### src/rtl/fetch_unit.sv
// Instruction fetch stage: PC register, combinational ROM access and a 2-entry
// fetch queue feeding decode over valid/ready, with redirect and fault handling.
module fetch_unit #(
    parameter logic [63:0] RESET_PC      = 64'h0,
    parameter int unsigned ROM_ADDR_BITS = 14
) (
    input  logic        clk,
    input  logic        rst,
    output logic [63:0] im_addr,
    input  logic [31:0] im_dout,
    input  logic        redirect_valid,
    input  logic [63:0] redirect_pc,
    output logic        if_valid,
    output logic [63:0] if_pc,
    output logic [31:0] if_inst,
    output logic [1:0]  if_fault,
    input  logic        id_ready
);

    typedef struct packed {
        logic [63:0] pc;
        logic [31:0] inst;
        logic [1:0]  fault;
    } entry_t;

    entry_t      queue [2];
    logic [63:0] pc;
    logic        rd_ptr;
    logic        wr_ptr;
    logic [1:0]  count;
    logic        halted;

    logic        pop;
    logic        push;
    entry_t      fetched;

    always_comb begin
        // NOTE: every signal written here gets a value on every path; a missed assignment infers a latch.
        fetched          = '0;
        fetched.pc       = pc;
        fetched.fault[0] = (pc[1:0] != 2'b00);
        fetched.fault[1] = ((pc >> ROM_ADDR_BITS) != 64'h0);
        fetched.inst     = (fetched.fault == 2'b00) ? im_dout : 32'h0;

        pop  = (count != 2'd0) && id_ready;
        push = !halted && ((count != 2'd2) || pop);
    end

    // NOTE: state uses non-blocking assignments only; queue storage is reset too because the head is exposed directly on if_*.
    always_ff @(posedge clk) begin
        if (rst) begin
            pc       <= RESET_PC;
            rd_ptr   <= 1'b0;
            wr_ptr   <= 1'b0;
            count    <= 2'd0;
            halted   <= 1'b0;
            queue[0] <= '0;
            queue[1] <= '0;
        end else if (redirect_valid) begin
            // Decode is flushed by the same redirect, so any handshake this cycle is dropped.
            pc     <= redirect_pc;
            rd_ptr <= 1'b0;
            wr_ptr <= 1'b0;
            count  <= 2'd0;
            halted <= 1'b0;
        end else begin
            if (push) begin
                queue[wr_ptr] <= fetched;
                wr_ptr        <= ~wr_ptr;
                if (fetched.fault != 2'b00) begin
                    halted <= 1'b1;
                end else begin
                    pc <= pc + 64'd4;
                end
            end
            if (pop) begin
                rd_ptr <= ~rd_ptr;
            end
            if (push && !pop) begin
                count <= count + 2'd1;
            end else if (pop && !push) begin
                count <= count - 2'd1;
            end
        end
    end

    assign im_addr  = pc;
    assign if_valid = (count != 2'd0);
    assign if_pc    = queue[rd_ptr].pc;
    assign if_inst  = queue[rd_ptr].inst;
    assign if_fault = queue[rd_ptr].fault;

endmodule

### config.mk
export PLATFORM = asap7
export DESIGN_NAME = fetch_unit
export DESIGN_NICKNAME = d
export VERILOG_FILES = /design/src/rtl/fetch_unit.sv
export SDC_FILE = /design/constraint.sdc
export NUM_CORES = 1
export LEC_CHECK = 0
export BUFFER_PORTS_ARGS = -buffer_cell BUFx4_ASAP7_75t_R
export CAP_MARGIN = 0
export CORE_MARGIN = 2
export CORE_UTILIZATION = 57
export CORNER = TC
export CTS_BUF_LIST = BUFx16f_ASAP7_75t_R
export DETAILED_ROUTE_END_ITERATION = 6
export GPL_ROUTABILITY_DRIVEN = 0
export PLACE_DENSITY = 0.82
export SYNTH_ARGS = -nofsm -noshare
export SYNTH_HDL_FRONTEND = slang
export SYNTH_SLANG_ARGS = --single-unit
### constraint.sdc
# times in ps, capacitances in fF
create_clock -name clk -period 390 [get_ports clk]
set_input_delay 19.5 -clock clk [delete_from_list [all_inputs] [get_ports clk]]
set_output_delay 19.5 -clock clk [all_outputs]
set_load 2 [all_outputs]
### asap7_excerpts/config.mk
# From asap7/config.mk (excerpt)
# A value set with ?= is a default, which the design's own settings replace.
export DONT_USE_CELLS          = *x1p*_ASAP7* *xp*_ASAP7*
export DONT_USE_CELLS          += SDF* ICG*
export IO_PLACER_H             ?= M4
export IO_PLACER_V             ?= M5
export MIN_ROUTING_LAYER       ?= M2
export MIN_CLK_ROUTING_LAYER   ?= M4
export MAX_ROUTING_LAYER       ?= M7
### asap7_excerpts/tech.lef
# From asap7/lef/asap7_tech_1x_201209.lef (excerpt)
LAYER M2
  TYPE ROUTING ;
  DIRECTION HORIZONTAL ;
  WIDTH 0.018 ;
  PITCH 0.045 0.036 ;
END M2
LAYER M3
  TYPE ROUTING ;
  DIRECTION VERTICAL ;
  PITCH 0.036 ;
  WIDTH 0.018 ;
END M3
LAYER M4
  TYPE ROUTING ;
  DIRECTION HORIZONTAL ;
  PITCH 0.048 ;
  WIDTH 0.024 ;
END M4
LAYER M5
  TYPE ROUTING ;
  DIRECTION VERTICAL ;
  PITCH 0.048 ;
  WIDTH 0.024 ;
END M5
LAYER M6
  TYPE ROUTING ;
  DIRECTION HORIZONTAL ;
  PITCH 0.064 ;
  WIDTH 0.032 ;
END M6
LAYER M7
  TYPE ROUTING ;
  DIRECTION VERTICAL ;
  PITCH 0.064 ;
  WIDTH 0.032 ;
  TYPE ROUTING ;
  DIRECTION VERTICAL ;
END M7
# From asap7/lef/asap7sc7p5t_28_R_1x_220121a.lef (excerpt)
SITE asap7sc7p5t
  CLASS CORE ;
  SIZE 0.054 BY 0.270 ;
END asap7sc7p5t
### asap7_excerpts/setRC.tcl
# From asap7/setRC.tcl (excerpt)
# kohm/um and fF/um, for estimates until the routed wires are extracted.
set_layer_rc -layer M2 -resistance 4.62311E-02 -capacitance 1.84542E-01
set_layer_rc -layer M3 -resistance 3.63251E-02 -capacitance 1.53955E-01
set_layer_rc -layer M4 -resistance 2.03083E-02 -capacitance 1.89434E-01
set_layer_rc -layer M5 -resistance 1.93005E-02 -capacitance 1.71593E-01
set_layer_rc -layer M6 -resistance 1.18619E-02 -capacitance 1.76146E-01
set_layer_rc -layer M7 -resistance 1.25311E-02 -capacitance 1.47030E-01
set_wire_rc -signal -resistance 3.23151E-02 -capacitance 1.73323E-01
set_wire_rc -clock -resistance 5.13971E-02 -capacitance 1.44549E-01
### asap7_excerpts/cells.lib
/* An excerpt, not the whole library; the values are those that the flow read. It holds, for a
   selection of cell families, the type with the most total area after synthesis (run 1). Some cells
   of the worst setup path after synthesis (run 1) are included. Delay tables are given for some
   arcs of that path, cut to the rows and columns near its slews and loads. Where several tables fit
   an arc's edges, the slowest sets its delay; tables that set no delay on this path are left out.
   Further tables are examples, with their first few index points only. Units and nominal
   conditions, the same in each file, are given once. Other cells, attributes and tables are
   omitted. */
/* asap7/lib/NLDM/asap7sc7p5t_AO_RVT_TT_nldm_211120.lib.gz */
library (asap7sc7p5t_AO_RVT_TT_nldm_211120) {
  delay_model : table_lookup;
  capacitive_load_unit (1,ff);
  leakage_power_unit : "1pW";
  time_unit : "1ps";
  voltage_unit : "1V";
  nom_temperature : 25;
  nom_voltage : 0.7;
  operating_conditions (PVT_0P7V_25C) {
    process : 1;
    temperature : 25;
    voltage : 0.7;
  }
  lu_table_template (delay_template_7x7_x1) {
    variable_1 : input_net_transition;
    variable_2 : total_output_net_capacitance;
  }
  cell (AO221x1_ASAP7_75t_R) {
    area : 0.1458;
    pin (Y) {
      direction : output;
      function : "(A1 * A2) + (B1 * B2) + (C)";
      timing () {
        related_pin : "B1";
        timing_sense : positive_unate;
        timing_type : combinational;
        when : "(A1 * !A2 * B2 * !C)";
        cell_rise (delay_template_7x7_x1) {
          index_1 ("20, 40, 80");
          index_2 ("0.72, 1.44");
          values ( \
            "27.6661, 31.3968", \
            "33.2897, 37.0929", \
            "40.9051, 44.8234" \
          );
        }
      }
    }
    pin (A1) {
      direction : input;
      capacitance : 0.47191;
    }
    pin (A2) {
      direction : input;
      capacitance : 0.437606;
    }
    pin (B1) {
      direction : input;
      capacitance : 0.517836;
    }
    pin (B2) {
      direction : input;
      capacitance : 0.484954;
    }
    pin (C) {
      direction : input;
      capacitance : 0.481658;
    }
  }
}
/* asap7/lib/NLDM/asap7sc7p5t_INVBUF_RVT_TT_nldm_220122.lib.gz */
library (asap7sc7p5t_INVBUF_RVT_TT_nldm_211120) {
  lu_table_template (delay_template_7x7_x1) {
    variable_1 : input_net_transition;
    variable_2 : total_output_net_capacitance;
  }
  cell (BUFx3_ASAP7_75t_R) {
    area : 0.08748;
    pin (Y) {
      direction : output;
      function : "A";
      timing () {
        related_pin : "A";
        timing_sense : positive_unate;
        timing_type : combinational;
        cell_rise (delay_template_7x7_x1) {
          index_1 ("10, 20, 40");
          index_2 ("2.88, 5.76");
          values ( \
            "19.5031, 23.7218", \
            "22.7706, 26.961", \
            "28.069, 32.3295" \
          );
        }
      }
    }
    pin (A) {
      direction : input;
      capacitance : 0.62959;
    }
  }
}
/* asap7/lib/NLDM/asap7sc7p5t_OA_RVT_TT_nldm_211120.lib.gz */
library (asap7sc7p5t_OA_RVT_TT_nldm_211120) {
  lu_table_template (delay_template_7x7_x1) {
    variable_1 : input_net_transition;
    variable_2 : total_output_net_capacitance;
  }
  power_lut_template (power_template_7x7_x1) {
    variable_1 : input_transition_time;
    variable_2 : total_output_net_capacitance;
  }
  cell (OA211x2_ASAP7_75t_R) {
    area : 0.11664;
    pin (Y) {
      direction : output;
      function : "(A1 * B * C) + (A2 * B * C)";
      timing () {
        related_pin : "B";
        timing_sense : positive_unate;
        timing_type : combinational;
        when : "(A1 * !A2 * C)";
        cell_rise (delay_template_7x7_x1) {
          index_1 ("10, 20");
          index_2 ("1.44, 2.88, 5.76");
          values ( \
            "28.1596, 32.3016, 39.224", \
            "30.5514, 34.6914, 41.607" \
          );
        }
      }
    }
    pin (A1) {
      direction : input;
      capacitance : 0.488092;
    }
    pin (A2) {
      direction : input;
      capacitance : 0.516908;
    }
    pin (B) {
      direction : input;
      capacitance : 0.393812;
    }
    pin (C) {
      direction : input;
      capacitance : 0.404454;
    }
  }
  cell (OAI21x1_ASAP7_75t_R) {
    area : 0.11664;
    leakage_power () {
      value : 140.085;
    }
    pin (Y) {
      direction : output;
      function : "(!A1 * !A2) + (!B)";
      internal_power () {
        related_pin : "B";
        when : "(!A1 * A2)";
        rise_power (power_template_7x7_x1) {
          index_1 ("5, 10");
          index_2 ("0.72, 1.44, 2.88");
          values ( \
            "0.340016, 0.343668, 0.349536", \
            "0.330112, 0.336726, 0.33913" \
          );
        }
      }
    }
    pin (A1) {
      direction : input;
      capacitance : 1.1124;
    }
    pin (A2) {
      direction : input;
      capacitance : 0.952497;
    }
    pin (B) {
      direction : input;
      capacitance : 1.25069;
    }
  }
}
/* asap7/lib/NLDM/asap7sc7p5t_SEQ_RVT_TT_nldm_220123.lib */
library (asap7sc7p5t_SEQ_RVT_TT_nldm_220123) {
  lu_table_template (delay_template_7x7) {
    variable_1 : input_net_transition;
    variable_2 : total_output_net_capacitance;
  }
  power_lut_template (passive_power_template_7x1) {
    variable_1 : input_transition_time;
  }
  cell (DFFHQNx1_ASAP7_75t_R) {
    area : 0.2916;
    leakage_power () {
      value : 229.737;
    }
    pin (QN) {
      direction : output;
      function : "IQN";
      timing () {
        related_pin : "CLK";
        timing_sense : non_unate;
        timing_type : rising_edge;
        cell_rise (delay_template_7x7) {
          index_1 ("5, 10, 20");
          index_2 ("0.72, 1.44, 2.88");
          values ( \
            "46.8856, 51.7585, 59.6949", \
            "48.6113, 53.4897, 61.4278", \
            "51.8696, 56.7494, 64.6866" \
          );
        }
      }
    }
    pin (CLK) {
      direction : input;
      capacitance : 0.474736;
      internal_power () {
        when : "(!D * !QN)";
        fall_power (passive_power_template_7x1) {
          index_1 ("5, 10, 20");
          values ( \
            "0.573837, 0.570405, 0.564506" \
          );
        }
      }
    }
    pin (D) {
      direction : input;
      capacitance : 0.558822;
    }
    ff (IQN,IQNN) {
      clocked_on : "CLK";
      next_state : "!D";
    }
  }
}
/* asap7/lib/NLDM/asap7sc7p5t_SIMPLE_RVT_TT_nldm_211120.lib.gz */
library (asap7sc7p5t_SIMPLE_RVT_TT_nldm_211120) {
  lu_table_template (delay_template_7x7_x1) {
    variable_1 : input_net_transition;
    variable_2 : total_output_net_capacitance;
  }
  cell (AND3x1_ASAP7_75t_R) {
    area : 0.08748;
    pin (Y) {
      direction : output;
      function : "(A * B * C)";
      timing () {
        related_pin : "C";
        timing_sense : positive_unate;
        timing_type : combinational;
        cell_rise (delay_template_7x7_x1) {
          index_1 ("10, 20, 40");
          index_2 ("0.72, 1.44, 2.88, 5.76");
          values ( \
            "24.2844, 28.0267, 34.4878, 46.3021", \
            "26.0358, 29.7683, 36.2138, 48.0218", \
            "28.9377, 32.7618, 39.3041, 51.1692" \
          );
        }
      }
    }
    pin (A) {
      direction : input;
      capacitance : 0.589755;
    }
    pin (B) {
      direction : input;
      capacitance : 0.553015;
    }
    pin (C) {
      direction : input;
      capacitance : 0.55229;
    }
  }
  cell (AND4x1_ASAP7_75t_R) {
    area : 0.10206;
    pin (Y) {
      direction : output;
      function : "(A * B * C * D)";
      timing () {
        related_pin : "C";
        timing_sense : positive_unate;
        timing_type : combinational;
        cell_rise (delay_template_7x7_x1) {
          index_1 ("20, 40");
          index_2 ("0.72, 1.44, 2.88");
          values ( \
            "31.9729, 36.1195, 43.0939", \
            "35.315, 39.5005, 46.5106" \
          );
        }
      }
      timing () {
        related_pin : "D";
        timing_sense : positive_unate;
        timing_type : combinational;
        cell_rise (delay_template_7x7_x1) {
          index_1 ("10, 20");
          index_2 ("0.72, 1.44, 2.88");
          values ( \
            "30.4969, 34.6569, 41.6379", \
            "32.0554, 36.2086, 43.1849" \
          );
        }
      }
    }
    pin (A) {
      direction : input;
      capacitance : 0.59462;
    }
    pin (B) {
      direction : input;
      capacitance : 0.552521;
    }
    pin (C) {
      direction : input;
      capacitance : 0.549304;
    }
    pin (D) {
      direction : input;
      capacitance : 0.567779;
    }
  }
  cell (OR3x1_ASAP7_75t_R) {
    area : 0.08748;
    leakage_power () {
      value : 98.7865;
    }
    pin (Y) {
      direction : output;
      function : "(A) + (B) + (C)";
    }
    pin (A) {
      direction : input;
      capacitance : 0.591509;
    }
    pin (B) {
      direction : input;
      capacitance : 0.553062;
    }
    pin (C) {
      direction : input;
      capacitance : 0.553348;
    }
  }
}
======== Cells and area after synthesis (run 1), for the excerpt's cell types ========
instances and area
  cell type         count  area of all instances (um^2)
  DFFHQNx1          266    77.566
  OAI21x1           198    23.095
  OR3x1             213    18.633
  OA211x2           27     3.149
  AND4x1            26     2.654
  AND3x1            11     0.962
  BUFx3             11     0.962
  AO221x1           4      0.583
  other types (21)  727    57.547
  all cells         1483   185.151

======== Worst setup path after synthesis (run 1), arc by arc ========
OpenSTA, ideal clock, no wires.
start of the path
  path type ............................... register to register
  launch clock arrival .................... 0.0 ps
arcs
  cell type  arc      transitions  input slew (ps)  output load (fF)  cell delay (ps)  output arrival (ps)
  DFFHQNx1   CLK->QN  rise->rise   0.0              0.63              44.5             44.5
  BUFx3      A->Y     rise->rise   17.0             4.97              24.8             69.4
  AND4x1     D->Y     rise->rise   18.8             0.57              31.0             100.4
  AND4x1     D->Y     rise->rise   14.0             2.05              38.2             138.6
  AND4x1     C->Y     rise->rise   25.9             0.55              32.0             170.6
  AND3x1     C->Y     rise->rise   14.2             2.07              31.6             202.2
  BUFx2      A->Y     rise->rise   24.3             5.25              31.7             233.8
  AO221x1    B1->Y    rise->rise   26.9             0.39              27.9             261.7
  OA211x2    B->Y     rise->rise   11.0             0.56              25.9             287.6
end of the path
  arrival time ............................ 287.6 ps
  required time ........................... 369.9 ps
  slack ................................... 82.3 ps

==> results.yml, run 1 <==
placement:
  portBuffers: 262
  hpwlAfterDp_um: 3190
  place_ws_ps: 9.56
pwr:
  p_total_mw: 1.74
  p_per_area_mw_per_mm2: 7950
  leakage_nw: 222
  max-vdd-ir-drop_v: 0.00465
synth:
  synth_area_leaders: "DFFHQNx1, OAI21x1, OR3x1, BUFx2, NAND2x1"
  yosysWarnings: 1
  synthesis.nets: 1583
  synthArstFlopShare: 0
  yosysTopAreaCellShare: 0.419
  postSynth.topFlopCell: "DFFHQNx1"
  netlist_area_um2: 185
  yosysSeqAreaShare: 0.419
  synthCells: 1483
  synth-seq-cells: 266
  yosys.area.top_type: "DFFHQNx1"
  synth.avg_cell_area_um2: 0.125
  synthTopCellsByCount: "DFFHQNx1, OR3x1, OAI21x1"
  synth_most_common_cell: "DFFHQNx1"
  synth_cell_types: 29
drt:
  totalWireLength_um: 4600
  avgRoutedWirePerCell_um: 2.48
  drc_errors: 0
  initialDrtViolationCount: 351
  vias: 13942
  via_per_inst: 7.52
  firstDrtPassIters: 4
  ant_nets: 0
floorplan:
  die_h_um: 22.0
  ios: 263
  fp-row-count: 66
  die_w_um: 22.0
  dieArea_um2: 485
  start_util: 0.580
  fp.coreArea_um2: 319
sta:
  rsz0062_at_grt: "no"
  fin_worst_skew_ps: 8.47
  period_needed_ps: 375
  finalHoldViolations: 0
  setup_violations: 0
  tns_ps: 0
  slew_headroom: 0.339
  slew_viol_final: 0
  timing.fmax_mhz: 2660
  fin_ws_ps: 14.6
  tightest_slew_ps: 212
  fin_crit_sh: 0.962
clocking:
  root_buffer: "BUFx16f"
  cts_tree: "done"
  cts.clk_slew.worst_paths_ps: 23
  ctsHtreeMaxLevel: 1
  clk_path_buf_depth: 3
  clkSinkCount: 266
  cts_inserted_buffers: 16
  clock_latency_ps: 71
worst_setup_path:
  rrSetupSlack_ps: 15
  worstSetupPathType: "reg -> reg"
  critPathTopFamily: "simple AND/OR/NAND/NOR gates"
  startpoint_type: "flip-flop"
  worst-path-buf-inv: 0
  endpoint_kind: "flip-flop"
  slowest_stage: "DFFHQNx1"
  crit_arrival_ps: 438
  critPathMaxFanout: 35
  cp_slowest_stage_delay_ps: 68
  worstPathCellList: "AND4x1, AND4x1, AND5x2, NOR2x2, OR4x1, OA211x2"
  cp_common_cell: "AND4x1"
  worstPathRequired_ps: 452
run:
  drv_cap: 0
final_layout:
  layout.nets: 1812
  diodes: 0
  seq_area_um2: 77.6
  drive_above_1_share: 0.359
  area_growth_pct: 18.4
  utilization: 0.686
  multi_input_area_um2: 86.2
  final.fill_count: 1572
global_route:
  grt_usage: 0.111
  grt.overflow.total: 0
  grt_pass1_vias: 12749
  grt_pass1_wl_um: 7010
  grt_max_degree: 131
run_status:
  outcome: "finished clean"
worst_hold_path:
  min_path_type: "in -> reg"
## stage by stage
step                instance area [um^2]  instances  hold slack, ps
finish                               219       1854           0.380
global route                         219       1854            1.29
CTS                                  219       1853           0.197
detailed placement                   205       1726            59.5
global placement                     205       1726            58.5
floorplan                            185       1483            32.6
## power breakdown
part | switching (mW) | internal [mW] | leakage, nW
clock | 0.286 | 0.325 | 9.72
combinational | 0.126 | 0.141 | 153
sequential | 0.0260 | 0.840 | 59.0
## repair_timing
item	in CTS	in global routing
gates resized for setup	0	3
setup buffers	0	0
hold endpoints to repair	123	1
endpoints found under the setup margin	0	22
hold buffers	99	1
## layout by cell type, fill, tap and decap left out, types with 2 or more instances in the layout
cell | synthesis | final
AND2x2 | 39 | 39
AND3x1 | 11 | 11
AND4x1 | 26 | 26
AND5x1 | 5 | 5
AO21x1 | 13 | 13
AO221x1 | 4 | 4
AO22x1 | 29 | 29
AOI21x1 | 2 | 2
BUFx16f | 0 | 18
BUFx2 | 178 | 100
BUFx3 | 11 | 34
BUFx4 | 0 | 262
BUFx6f | 0 | 3
DFFHQNx1 | 266 | 265
INVx1 | 175 | 178
INVx2 | 0 | 5
NAND2x1 | 142 | 140
NAND2x2 | 0 | 2
NOR2x1 | 8 | 7
NOR2x2 | 1 | 2
NOR3x1 | 2 | 2
OA211x2 | 27 | 27
OA21x2 | 113 | 113
OAI21x1 | 198 | 198
OR2x2 | 4 | 4
OR3x1 | 213 | 213
OR4x1 | 5 | 5
OR5x1 | 3 | 3
XNOR2x2 | 3 | 3
## sequential cells by signal, summed over array words and instances, names as in the netlist, named ones only
name     flops
im_addr     64
halted       1
rd_ptr       1
wr_ptr       1
queue      196
count        2
## worst paths after layout
check                            from                    endpoint  depth (start not counted)
max          im_addr[50]$_SDFFE_PP0P_    im_addr[11]$_SDFFE_PP0P_                          6
min                        im_dout[5]   queue[0][7]$_SDFFCE_PN0P_                          4
max reg2reg  im_addr[50]$_SDFFE_PP0P_    im_addr[11]$_SDFFE_PP0P_                          6
min reg2reg  im_addr[42]$_SDFFE_PP0P_  queue[0][76]$_SDFFCE_PN0P_                          1
## kinds of logic after synthesis
family,count (synthesis),synth area share
xor gates and xnor gates,3,0.00260
and+or+nand+nor,461,0.224
buffers and inverters,364,0.117
AOI/OAI and AO/OA,389,0.238
DFF,266,0.419
## worst reg2reg max path: stages, from the launching register on
cell and delay (ps):
DFFHQNx1 68, AND4x1 44, AND4x1 44, AND5x2 61
NOR2x2 56, OR4x1 59, OA211x2 36
## layer usage
metal | GRT usage | wire length (um)
M3 | 0.221 | 2160
M7 | 0 | 0
M4 | 0.0510 | 691
M2 | 0.244 | 1560
M6 | 0 | 0
M5 | 0.0265 | 184
## cell type report
class                      instances  share of cell area
sequential                       266               0.354
multi-input combinational        853               0.393
tap                              132              0.0176
clock buffer                      18              0.0263
clock inverter                    10             0.00266
timing repair buffer             400               0.172
inverter                         175              0.0350
Note: power is estimated with default switching activity, not from simulation.
==> run 2, diff against run 1 <==
--- a/config.mk
+++ b/config.mk
@@ -13,7 +13,10 @@
 export CTS_BUF_LIST = BUFx16f_ASAP7_75t_R
 export DETAILED_ROUTE_END_ITERATION = 6
 export GPL_ROUTABILITY_DRIVEN = 0
+export GPL_TIMING_DRIVEN = 0
+export MAX_ROUTING_LAYER = M5
 export PLACE_DENSITY = 0.82
+export SLEW_MARGIN = 0
 export SYNTH_ARGS = -nofsm -noshare
 export SYNTH_HDL_FRONTEND = slang
 export SYNTH_SLANG_ARGS = --single-unit
==> results.yml, run 2 (synthesis gave the netlist of run 1 again) <==
worst_setup_path:
  crit_arrival_ps: 425
  worstSetupPathType: "reg -> reg"
  endpoint_kind: "flip-flop"
  slowest_stage: "DFFHQNx1"
  cp_common_cell: "AND4x1"
  worstPathRequired_ps: 454
  worstPathCellList: "AND4x1, AND4x1, AND5x2, NOR2x2, BUFx3, AO22x1, AND2x2"
  worstReg2RegStart: "im_addr[15]$_SDFFE_PP0P_"
  cp_slowest_stage_delay_ps: 83
  worstReg2RegEnd: "im_addr[20]$_SDFFE_PP0P_"
  rrSetupSlack_ps: 28
  r2r_cells: 7
  critPathMaxFanout: 10
  startpoint_type: "flip-flop"
worst_hold_path:
  min_path_type: "in -> reg"
  holdPathStages: 4
  min_from: "im_dout[15]"
  min_to: "queue[1][17]$_SDFFCE_PN0P_"
clocking:
  cts_tree: "done"
  post-cts-setup-buffers: 0
  root_buffer: "BUFx16f"
  clock_latency_ps: 71
  clk_path_buf_depth: 3
  ctsHtreeMaxLevel: 1
  cts.clk_slew.worst_paths_ps: 16
  cts_inserted_buffers: 16
  clkSinkCount: 266
  cts_resized: 0
floorplan:
  fp.coreArea_um2: 319
  ios: 263
  fp-row-count: 66
  die_w_um: 22.0
  start_util: 0.580
  dieArea_um2: 485
  die_h_um: 22.0
sta:
  timing.fmax_mhz: 2760
  setup_violations: 0
  rsz0062_at_grt: "no"
  tns_ps: 0
  fin_worst_skew_ps: 7.40
  tightest_slew_ps: 92.2
  holdWs_ps: 1.21
  fin_crit_sh: 0.928
  period_needed_ps: 362
  finalHoldViolations: 0
  slew_headroom: 0.712
  slew_viol_final: 0
drt:
  firstDrtPassIters: 4
  avgRoutedWirePerCell_um: 2.54
  drc_errors: 0
  m2_length_um: 1800
  route.m3.wl_um: 2350
  initialDrtViolationCount: 276
  wl_m4_um: 705
  vias: 14671
  totalWireLength_um: 5060
  ant_nets: 0
  via_per_inst: 7.36
global_route:
  grt_pass1_wl_um: 7580
  grt_pass1_vias: 13526
  grt_usage: 0.159
  grt_max_degree: 24
  grt.overflow.total: 0
final_layout:
  utilization: 0.714
  layout_commonest_cell: "BUFx2"
  final.fill_count: 1620
  layout.nets: 1952
  drive_above_1_share: 0.405
  largest_reg_flops: 196
  diodes: 0
  top_register: "queue"
  layout_common_cells: "BUFx2, DFFHQNx1, BUFx4"
  area_growth_pct: 23.3
  instances_no_fill: 1992
placement:
  hpwlAfterDp_um: 3740
  portBuffers: 259
  dp.cells: 1874
pwr:
  p_total_mw: 1.75
  p_per_area_mw_per_mm2: 7680
  leakage_nw: 233
  max-vdd-ir-drop_v: 0.00317
run_status:
  outcome: "finished clean"
run:
  drv_cap: 0
-- run 2: where the power goes --
part           leakage [nW]  internal (mW)  total [mW]  switching [mW]
clock                  9.34          0.309       0.597           0.288
sequential             58.8          0.841       0.870          0.0296
combinational           164          0.154       0.286           0.132
total                   233           1.30        1.75           0.449
-- run 2: metrics by stage --
stage | instance area [um^2] | setup slack [ps]
global placement | 215 | 39.9
finish | 228 | 28.2
CTS | 228 | 32.1
global route | 228 | 20.5
floorplan | 185 | 82.3
detailed placement | 215 | 37.6
-- run 2: layout make-up --
cell class / count / area [um^2] / area share
buffer: 189 / 13.9 / 0.0611
clock buffer: 17 / 5.45 / 0.0239
clock inverter: 9 / 0.627 / 0.00275
inverter: 175 / 7.65 / 0.0335
multi-input combinational: 853 / 86.0 / 0.377
sequential: 266 / 77.6 / 0.340
tap: 132 / 3.85 / 0.0169
timing repair buffer: 351 / 33.1 / 0.145
-- run 2: metal layers --
metal | vias to the layer above | part of all wire | GRT usage
M1 | 5602 | - | -
M2 | 7833 | 0.36 | 0.278
M3 | 1064 | 0.46 | 0.241
M4 | 172 | 0.14 | 0.0484
M5 | 0 | 0.040 | 0.0288
M6 | 0 | 0 | -
M7 | - | 0 | -
-- run 2: how the worst max path moves through the flow --
stage,start,endpoint
after floorplan,im_addr[53]$_SDFFE_PP0P_,im_addr[12]$_SDFFE_PP0P_
after global placement,im_addr[14]$_SDFFE_PP0P_,im_addr[17]$_SDFFE_PP0P_
after detailed placement,im_addr[14]$_SDFFE_PP0P_,im_addr[17]$_SDFFE_PP0P_
after CTS,im_addr[14]$_SDFFE_PP0P_,im_addr[55]$_SDFFE_PP0P_
after global routing,im_addr[14]$_SDFFE_PP0P_,im_addr[55]$_SDFFE_PP0P_
final,im_addr[15]$_SDFFE_PP0P_,im_addr[20]$_SDFFE_PP0P_
-- run 2: worst max-delay path: cells and delay by family (launching register included) --
| family | cells | cell delay (ps) |
|---|---|---|
| and+or+nand+nor | 5 | 197 |
| AOI/OAI and AO/OA | 1 | 31 |
| buffers and inverters | 1 | 36 |
| DFF | 1 | 83 |
-- run 2: repair_timing --
action	4_1_cts	5_1_grt
hold buffers	91	1
endpoints found under the hold margin	124	1
setup endpoints to repair	0	0
